File: src/rtl/mem_stage.sv
// mem_stage
// ---------------------------------------------------------------------------
// Memory-access stage of the 5-stage core, sitting between EXE and WB.
// It holds at most one instruction. A bundle from EXE is taken over the
// left valid/ready handshake. Loads and stores are then issued on the
// data-memory request/response port. The finished write-back bundle is
// presented to WB over the right valid/ready handshake.
//
// Ports:
//   clk, reset      clock, synchronous active-high reset
//   ex_ctrl_bus     213-bit bundle from EXE
//   left_valid      EXE bundle valid
//   left_ready      stage can take a bundle this cycle (combinational)
//   right_valid     mem_ctrl_bus valid toward WB
//   right_ready     WB accepts
//   mem_ctrl_bus    103-bit {inst_valid, PC, Inst, wreg_index, wreg_en, wb_data}
//   mem_bypass      38-bit {wb_data, wreg_index, wreg_en & right_valid}
//   data_req        memory request (high only while requesting)
//   data_we         store request
//   data_addr       word-aligned request address
//   data_wstrb      byte strobes (zero for loads)
//   data_wdata      lane-replicated store data
//   data_gnt        memory accepted the request
//   data_rvalid     read data valid
//   data_rdata      read data word
// ---------------------------------------------------------------------------
module mem_stage (
    input  logic         clk,
    input  logic         reset,
    input  logic [212:0] ex_ctrl_bus,
    input  logic         left_valid,
    output logic         left_ready,
    output logic         right_valid,
    input  logic         right_ready,
    output logic [102:0] mem_ctrl_bus,
    output logic [37:0]  mem_bypass,
    output logic         data_req,
    output logic         data_we,
    output logic [31:0]  data_addr,
    output logic [3:0]   data_wstrb,
    output logic [31:0]  data_wdata,
    input  logic         data_gnt,
    input  logic         data_rvalid,
    input  logic [31:0]  data_rdata
);

    typedef enum logic [1:0] {
        IDLE = 2'd0,
        REQ  = 2'd1,
        WAIT = 2'd2,
        FULL = 2'd3
    } state_t;

    localparam logic [6:0] OPC_LOAD  = 7'b0000011;
    localparam logic [6:0] OPC_STORE = 7'b0100011;

    state_t state, next_state;

    // Fields of the incoming EXE bundle
    logic        in_inst_valid;
    logic [31:0] in_pc;
    logic [31:0] in_inst;
    logic [4:0]  in_wreg_index;
    logic        in_wreg_en;
    logic [31:0] in_store_data;
    logic [31:0] in_addr;
    logic [2:0]  in_funct3;
    logic        in_is_load;
    logic        in_is_store;
    logic        in_is_mem;
    logic        accept;

    // Bits of the EXE bundle this stage has no use for
    logic        unused_ex_bits;

    // Held instruction
    logic        inst_valid_q;
    logic [31:0] pc_q;
    logic [31:0] inst_q;
    logic [4:0]  wreg_index_q;
    logic        wreg_en_q;
    logic [1:0]  addr_lo_q;
    logic [2:0]  funct3_q;
    logic        is_load_q;
    logic [31:0] wb_data_q;

    // Store encoding of the incoming bundle and load extraction of the held one
    logic [3:0]  st_wstrb;
    logic [31:0] st_wdata;
    logic [7:0]  ld_byte;
    logic [15:0] ld_half;
    logic [31:0] ld_value;

    assign in_inst_valid  = ex_ctrl_bus[198];
    assign in_pc          = ex_ctrl_bus[165:134];
    assign in_inst        = ex_ctrl_bus[133:102];
    assign in_wreg_index  = ex_ctrl_bus[101:97];
    assign in_wreg_en     = ex_ctrl_bus[96];
    assign in_store_data  = ex_ctrl_bus[95:64];
    assign in_addr        = ex_ctrl_bus[31:0];
    assign in_funct3      = in_inst[14:12];
    assign unused_ex_bits = ^{ex_ctrl_bus[212:199], ex_ctrl_bus[197:166], ex_ctrl_bus[63:32]};

    // A bubble (inst_valid = 0) never touches memory, whatever its opcode.
    assign in_is_load  = in_inst_valid && (in_inst[6:0] == OPC_LOAD);
    assign in_is_store = in_inst_valid && (in_inst[6:0] == OPC_STORE);
    assign in_is_mem   = in_is_load || in_is_store;
    assign accept      = left_valid && left_ready;

    // Strobes and replicated write data for a store. funct3[1:0] gives the size.
    // A halfword ignores addr[0] and a word ignores addr[1:0]. Misaligned
    // accesses are not trapped.
    always_comb begin
        st_wstrb = 4'b0000;
        st_wdata = 32'h0;
        if (in_is_store) begin
            case (in_funct3[1:0])
                2'b00: begin
                    st_wstrb = 4'b0001 << in_addr[1:0];
                    st_wdata = {4{in_store_data[7:0]}};
                end
                2'b01: begin
                    st_wstrb = in_addr[1] ? 4'b1100 : 4'b0011;
                    st_wdata = {2{in_store_data[15:0]}};
                end
                default: begin
                    st_wstrb = 4'b1111;
                    st_wdata = in_store_data;
                end
            endcase
        end
    end

    // Pick the addressed byte or half out of the returned word. funct3[2]
    // selects zero- rather than sign-extension.
    always_comb begin
        ld_byte  = 8'h00;
        ld_half  = 16'h0000;
        ld_value = 32'h0;
        case (addr_lo_q)
            2'd0:    ld_byte = data_rdata[7:0];
            2'd1:    ld_byte = data_rdata[15:8];
            2'd2:    ld_byte = data_rdata[23:16];
            default: ld_byte = data_rdata[31:24];
        endcase
        ld_half = addr_lo_q[1] ? data_rdata[31:16] : data_rdata[15:0];
        case (funct3_q[1:0])
            2'b00:   ld_value = funct3_q[2] ? {24'h0, ld_byte} : {{24{ld_byte[7]}}, ld_byte};
            2'b01:   ld_value = funct3_q[2] ? {16'h0, ld_half} : {{16{ld_half[15]}}, ld_half};
            default: ld_value = data_rdata;
        endcase
    end

    // State register
    always_ff @(posedge clk) begin
        if (reset) begin
            state <= IDLE;
        end else begin
            state <= next_state;
        end
    end

    // Next state and handshake outputs. A FULL stage draining into WB can
    // take a new bundle in the same cycle, so it follows the IDLE rule then.
    always_comb begin
        next_state  = state;
        left_ready  = 1'b0;
        right_valid = 1'b0;
        case (state)
            IDLE: begin
                left_ready = 1'b1;
                if (accept) begin
                    next_state = in_is_mem ? REQ : FULL;
                end
            end
            REQ: begin
                if (data_gnt) begin
                    next_state = is_load_q ? WAIT : FULL;
                end
            end
            WAIT: begin
                if (data_rvalid) begin
                    next_state = FULL;
                end
            end
            FULL: begin
                right_valid = 1'b1;
                left_ready  = right_ready;
                if (right_ready) begin
                    if (accept) begin
                        next_state = in_is_mem ? REQ : FULL;
                    end else begin
                        next_state = IDLE;
                    end
                end
            end
            default: next_state = IDLE;
        endcase
    end

    // Datapath. The bundle is latched on accept. Request fields are registered
    // there and held untouched until the grant. wb_data is written when the
    // result becomes known.
    always_ff @(posedge clk) begin
        if (reset) begin
            inst_valid_q <= 1'b0;
            pc_q         <= 32'h0;
            inst_q       <= 32'h0;
            wreg_index_q <= 5'h0;
            wreg_en_q    <= 1'b0;
            addr_lo_q    <= 2'b00;
            funct3_q     <= 3'b000;
            is_load_q    <= 1'b0;
            wb_data_q    <= 32'h0;
            data_req     <= 1'b0;
            data_we      <= 1'b0;
            data_addr    <= 32'h0;
            data_wstrb   <= 4'h0;
            data_wdata   <= 32'h0;
        end else begin
            if (accept) begin
                inst_valid_q <= in_inst_valid;
                pc_q         <= in_pc;
                inst_q       <= in_inst;
                wreg_index_q <= in_wreg_index;
                wreg_en_q    <= in_wreg_en;
                addr_lo_q    <= in_addr[1:0];
                funct3_q     <= in_funct3;
                is_load_q    <= in_is_load;
                if (in_is_mem) begin
                    data_req   <= 1'b1;
                    data_we    <= in_is_store;
                    data_addr  <= {in_addr[31:2], 2'b00};
                    data_wstrb <= st_wstrb;
                    data_wdata <= st_wdata;
                end else begin
                    wb_data_q  <= in_addr;
                end
            end else if ((state == REQ) && data_gnt) begin
                data_req <= 1'b0;
                data_we  <= 1'b0;
                if (!is_load_q) begin
                    wb_data_q <= 32'h0;
                end
            end else if ((state == WAIT) && data_rvalid) begin
                wb_data_q <= ld_value;
            end
        end
    end

    assign mem_ctrl_bus = {inst_valid_q, pc_q, inst_q, wreg_index_q, wreg_en_q, wb_data_q};
    assign mem_bypass   = {wb_data_q, wreg_index_q, wreg_en_q & right_valid};

endmodule

File: config.mk
export PLATFORM = ihp-sg13g2
export DESIGN_NAME = mem_stage
export DESIGN_NICKNAME = d
export VERILOG_FILES = /design/src/rtl/mem_stage.sv
export SDC_FILE = /design/constraint.sdc
export NUM_CORES = 1
export LEC_CHECK = 0
export BUFFER_PORTS_ARGS = -buffer_cell sg13g2_buf_4
export CAP_MARGIN = 10
export CELL_PAD_IN_SITES_DETAIL_PLACEMENT = 0
export CELL_PAD_IN_SITES_GLOBAL_PLACEMENT = 2
export CORE_ASPECT_RATIO = 0.9
export CORE_MARGIN = 20
export CORE_UTILIZATION = 26
export DETAILED_ROUTE_END_ITERATION = 7
export HOLD_SLACK_MARGIN = 0.1
export PLACE_DENSITY_LB_ADDON = 0.05
export SLEW_MARGIN = 5
export SYNTH_ARGS = -nofsm -noshare
export SYNTH_HDL_FRONTEND = slang
export SYNTH_SLANG_ARGS = --single-unit
File: constraint.sdc
create_clock -name clk -period 1.25 [get_ports clk]
set_input_delay 0.25 -clock clk [delete_from_list [all_inputs] [get_ports clk]]
set_output_delay 0.25 -clock clk [all_outputs]
set_load 0.05 [all_outputs]
==> reports/results.tsv, run 1 <==
stage	metric	value	unit
route	routed vias/inst	5.01	
synth	Synthesis Warnings	1	
synth	post-synthesis simple-gate area fraction	19.7	%
worst_setup_path	crit start category	flip-flop	
place	Placed Cells	1709	
synth	Mapped Cells	1104	
clock_tree	Root Buffer	buf_8	
route	Metal4 routed WL	551	um
power	Int Pwr	14.2	mW
floorplanning	die width	308	um
floorplanning	I/O pin count	464	
sta	fin. max-slew vios	0	
clock_tree	H-tree level count	5	
worst_setup_path	Crit Path Class	reg2reg	
clock_tree	clock sink count	176	
sta	final setup fails	32	
cells_and_area	share of layout cells above drive strength 1	35.5	%
power	power density over cell area	646	nW/um^2
sta	clock period minus worst slack	1310	ps
place	placer congestion estimate	0.553	
floorplanning	Rows	63	
route	drt drc	0	
power	Reg power frac	44.4	%
cells_and_area	commonest cells after routing, fill and taps aside	buf_4, nand2_1, tiehi, dfrbpq_1, a21oi_1	
global_routing	pin count of the biggest net entering global routing	17	
synth	xor/xnor share of the synthesized area	0	%
floorplanning	Initial Utilization	26.4	%
global_routing	vias in the first global route	10509	
floorplanning	Core Region	63800	um^2
clock_tree	clock insertion delay at the later pin of the skew report	380	ps
min_path	worst hold start	ex_ctrl_bus[0]	
power	power share of the combinational group	25.0	%
route	initial DRC count	310	
route	ANT nets after route	0	
sta	Fin Hold WS	125	ps
sta	Worst Skew	6.26	ps
cells_and_area	most common cell after layout, fill and taps aside	buf_4	
global_routing	grt ovf	0	
global_routing	first-pass GRT wire length	80800	um
worst_setup_path	flop2flop setup slack	-60	ps
clock_tree	CTS Buffer Depth	3	
power	NetSw	4.80	mW
floorplanning	die area	86600	um^2
power	Net Sw Frac	25.2	%
place	HPWL Detailed	45100	um
run	number of max-cap violations	0	
route	Metal3 wire length	25100	um
sta	Final WS setup	-57.3	ps
worst_setup_path	CP startpoint	state[1]	
synth	Yosys top cell area share	51.3	%
route	via count	9522	
synth	mux share of post-synthesis cell area	2.28	%
cells_and_area	Final Net Count	2137	
place	PortBufs	383	
clock_tree	CTS Buf Count	49	
worst_setup_path	crit path capture type	flip-flop	
cells_and_area	Layout area overhead	75.5	%
sta	Relative slew margins	88.3	%
global_routing	total global-route track usage	8.23	%
power	Peak VDD IR	0.0215	V
synth	synthesized area per cell	15.2	um^2
route	Detailed Route WL	55400	um
status	outcome	finished with violations	
sta	final hold vios	0	
sta	fmax	765	MHz
cells_and_area	Non-Filler Instances	1900	
synth	Synth area leaders	dfrbpq_1, nand2_1, a21oi_1, o21ai_1, buf_1	
place	Place WS	-416	ps
worst_setup_path	WP data arrival	1560	ps
synth	flops & latches, synth	176	
synth	largest family of logic cells by synthesized area	simple AND/OR/NAND/NOR gates	
cells_and_area	post-route design area	29500	um^2
clock_tree	CTS clock-pin slew for the worst setup and hold paths	30	ps
sta	Least-Margin Pin Slew	293	ps
power	clock power share	30.5	%
global_routing	initial antenna violation count	0	
synth	sequential-to-total area share from yosys stat	51.3	%
min_path	Hold WC Path Type	in2reg	
power	Leak	2410	nW
route	top layer in use	Metal4	
floorplanning	tap cells	0	
cells_and_area	Core Util, Final	46.3	%
worst_setup_path	CP max FO	8	
floorplanning	die height	281	um
route	WL per Instance	29.2	um
route	WL Metal2	29800	um
synth	Synth Cell Area	16800	um^2
clock_tree	CTS tree	done	
worst_setup_path	WP data required	1500	ps
cells_and_area	n_diodes	0	
synth	Distinct cells, synth	29	
place	DP Area	24300	um^2
sta	unrepaired setup endpoints after global routing	yes	
worst_setup_path	worst r2r src	state[1]	
synth	Compound-Gate Fraction of Synth Area	18.0	%
sta	max-fanout violation count	1	
status	failing checks	max-fanout violations, negative setup slack	
power	final total power	19.0	mW
cells_and_area	fillcell total	3846	
route	Pre-antenna DRT Iters	4	
synth	largest area contributor in the netlist	dfrbpq_1	
sta	Setup TNS	-878	ps
sta	Final period util	105	%
[final cells by class]
class                      instances  area [um^2]  area share, %
timing repair buffer             689        10600           36.0
sequential                       176         8630           29.2
multi-input combinational        766         7210           24.4
clock buffer                      49         1500           5.10
tie                              178         1290           4.38
inverter                          26          160          0.541
clock inverter                    16         87.1          0.295
[power groups by stage]
stage	sequential, mW	clock (mW)	combinational [mW]
floorplan	9.10	0	1.78
global placement	8.53	0	4.18
detailed placement	8.54	0	4.17
CTS	8.48	5.97	4.70
global route	8.51	6.24	5.10
finish	8.47	5.82	4.76
[cell families (layout without fill, tap and decap cells)]
kind of cell           count (synthesis)  in the layout
muxes                                 20             20
DFF                                  176            176
other                                  2            178
AOI/OAI and AO/OA                    324            324
buffers and inverters                160            780
and+or+nand+nor                      422            422
[final timing paths]
kind | endpoint | cells past startpoint
setup / recovery | wb_data_q[15] | 9
hold / removal | addr_lo_q[0] | 3
setup reg to reg | wb_data_q[15] | 9
hold reg to reg | data_wdata[0] | 2
[state kept, by name, indices dropped and copies added, names as in the netlist]
name          count
data_wdata       32
inst_q           32
pc_q             32
wb_data_q        32
data_addr        30
wreg_index_q      5
data_wstrb        4
addr_lo_q         2
state             2
data_req          1
data_we           1
inst_valid_q      1
is_load_q         1
wreg_en_q         1
[routing by layer]
layer | vias up | track usage, %
Metal3 | 75 | 13.5
Metal5 | - | 0
Metal4 | 0 | 0
Metal1 | 5190 | -
Metal2 | 4257 | 19.9
[cells in the mapped netlist (all sizes together)]
cell    instances
mux2           19
nand3          35
nand2         302
and2           39
nand2b          3
tielo           1
dfrbpq        176
nor2           11
nor3            3
and4            1
or2             3
inv            26
mux4            1
nor4            1
and3            1
nand3b          8
o21ai          91
tiehi           1
a21o           10
buf           134
a221oi          2
nor2b          15
a21oi         203
a22oi          18
[worst max-delay path: stages (launching register included)]
cell and delay [ps]:
dfrbpq_2 190, buf_2 80, and4_1 90, a21o_2 160
a221oi_1 140, buf_4 180, buf_16 110, buf_8 70
and2_1 90, a21oi_2 60
[what timing repair did]
action,4_1_cts,5_1_grt
resized for setup,132,100
endpoints found under the setup margin,164,173
hold buffers,107,0
setup buffers,10,10
endpoints found under the hold margin,116,0
pin swaps,31,60
Note: power is estimated with default switching activity, not from simulation.
==> inputs of run 2 (changes only) <==
Settings changed: TNS_END_PERCENT from default to 50.
==> reports/results.tsv, run 2 (same netlist as run 1, synthesis figures left out) <==
stage	metric	value	unit
power	power density over cell area	659	nW/um^2
min_path	worst hold start	ex_ctrl_bus[0]	
place	HPWL Detailed	45100	um
route	via count	9497	
sta	Final WS setup	-41.2	ps
global_routing	pin count of the biggest net entering global routing	17	
route	routed vias/inst	5.01	
sta	max-fanout violation count	1	
global_routing	grt ovf	0	
run	number of max-cap violations	0	
cells_and_area	most common cell after layout, fill and taps aside	buf_4	
route	initial DRC count	294	
clock_tree	H-tree level count	5	
worst_setup_path	Reg2Reg Depth	9	
clock_tree	CTS Buf Count	49	
floorplanning	tap cells	0	
floorplanning	Core Region	63800	um^2
route	ANT nets after route	0	
worst_setup_path	crit start category	flip-flop	
sta	Least-Margin Pin Slew	286	ps
power	Peak VDD IR	0.0130	V
sta	final setup fails	62	
floorplanning	Rows	63	
cells_and_area	fillcell total	3882	
clock_tree	Root Buffer	buf_8	
cells_and_area	share of layout cells above drive strength 1	31.0	%
floorplanning	I/O pin count	464	
floorplanning	die height	281	um
route	WL per Instance	29.0	um
global_routing	total global-route track usage	8.21	%
power	Leak	2440	nW
cells_and_area	Layout area overhead	71.1	%
clock_tree	CTS tree	done	
worst_setup_path	reg2reg end	wb_data_q[17]	
global_routing	vias in the first global route	10509	
sta	Relative slew margins	88.6	%
worst_setup_path	CP max FO	8	
place	PortBufs	383	
sta	final hold vios	0	
worst_setup_path	worst r2r src	state[1]	
floorplanning	die width	308	um
clock_tree	CTS Buffer Depth	3	
route	WL Metal2	29600	um
clock_tree	clock insertion delay at the later pin of the skew report	380	ps
route	Detailed Route WL	55100	um
sta	Worst Skew	5.64	ps
route	Pre-antenna DRT Iters	4	
worst_setup_path	WP data required	1500	ps
worst_setup_path	flop2flop setup slack	-40	ps
cells_and_area	multi-input logic area	6870	um^2
status	failing checks	max-fanout violations, negative setup slack	
place	Placed Cells	1709	
cells_and_area	Non-Filler Instances	1896	
status	outcome	finished with violations	
place	Place WS	-416	ps
cells_and_area	Storage cell area	8630	um^2
sta	unrepaired setup endpoints after global routing	yes	
clock_tree	clock sink count	176	
sta	Final period util	103	%
place	placer congestion estimate	0.553	
min_path	Worst Hold End	addr_lo_q[0]	
cells_and_area	n_diodes	0	
cells_and_area	commonest cells after routing, fill and taps aside	buf_4, nand2_1, a21oi_1, tiehi, dfrbpq_1	
sta	fin. max-slew vios	0	
floorplanning	die area	86600	um^2
sta	fmax	774	MHz
min_path	hold path cells	3	
route	Metal3 wire length	25100	um
worst_setup_path	crit path capture type	flip-flop	
global_routing	first-pass GRT wire length	80600	um
clock_tree	CTS clock-pin slew for the worst setup and hold paths	30	ps
sta	clock period minus worst slack	1290	ps
route	drt drc	0	
global_routing	initial antenna violation count	0	
cells_and_area	Final Net Count	2133	
worst_setup_path	WP data arrival	1540	ps
min_path	Hold WC Path Type	in2reg	
route	Metal4 routed WL	386	um
worst_setup_path	Crit Path Class	reg2reg	
floorplanning	Initial Utilization	26.4	%
[run 2: cell count changes in the layout (fill, tap and decap cells not counted), sizes merged]
cell and change:
buf -4
[run 2: worst max-delay path, stage by stage, from the launching register on]
cell and delay (ps):
dfrbpq_2 190, buf_1 80, and4_1 160, a21oi_1 70, a221oi_1 160, buf_4 180
buf_16 100, buf_1 80, and2_1 80, a21oi_1 60
[run 2: cell type report]
class                      instances  share of cell area, %
clock buffer                      49                   5.23
clock inverter                    16                  0.303
inverter                          26                  0.555
multi-input combinational        766                   23.9
sequential                       176                   30.0
tie                              178                   4.49
timing repair buffer             685                   35.5
[run 2: worst max path at each step]
stage / start / endpoint / slack, ps / cells after the start
floorplan: state[1] / mem_bypass[0] / 4 / 4
global placement: ex_ctrl_bus[104] / data_wdata[7] / -400 / 9
detailed placement: ex_ctrl_bus[104] / data_wdata[7] / -420 / 9
CTS: state[1] / mem_bypass[0] / -80 / 6
global route: state[0] / wb_data_q[28] / -150 / 9
finish: state[1] / wb_data_q[17] / -40 / 9
[run 2: timing repair]
item,in CTS,in global routing
endpoints found under the hold margin,116,0
pin swaps,29,11
gates resized for setup,107,19
setup buffers,10,5
cloned,0,0
hold buffers,107,0
endpoints found under the setup margin,164,173
[run 2: routing by layer]
layer   global-route usage, %  part of all wire, %  vias up
Metal1                      -                    -     5178
Metal5                      0                    0        -
Metal3                   13.5                   46       66
Metal4                 0.0437                 0.70        0
Metal2                   19.8                   54     4253
[run 2: through the flow]
| stage | utilization (%) | power [mW] | hold slack (ps) | instance area [um^2] | TNS, ps |
|---|---|---|---|---|---|
| floorplan | - | 10.9 | 276 | 18100 | 0 |
| global placement | 38.2 | 12.7 | 281 | 24300 | -37840 |
| detailed placement | 38.2 | 12.7 | 289 | 24300 | -39410 |
| CTS | 44.9 | 19.1 | 101 | 28600 | -2520 |
| global route | 45.1 | 19.7 | 109 | 28800 | -10850 |
| finish | 45.1 | 18.9 | 125 | 28800 | -1040 |
[run 2: report_power, final]
part           total [mW]  switching (mW)  internal [mW]
registers            8.47           0.248           8.22
clock network        5.82            1.98           3.84
logic                4.66            2.54           2.13
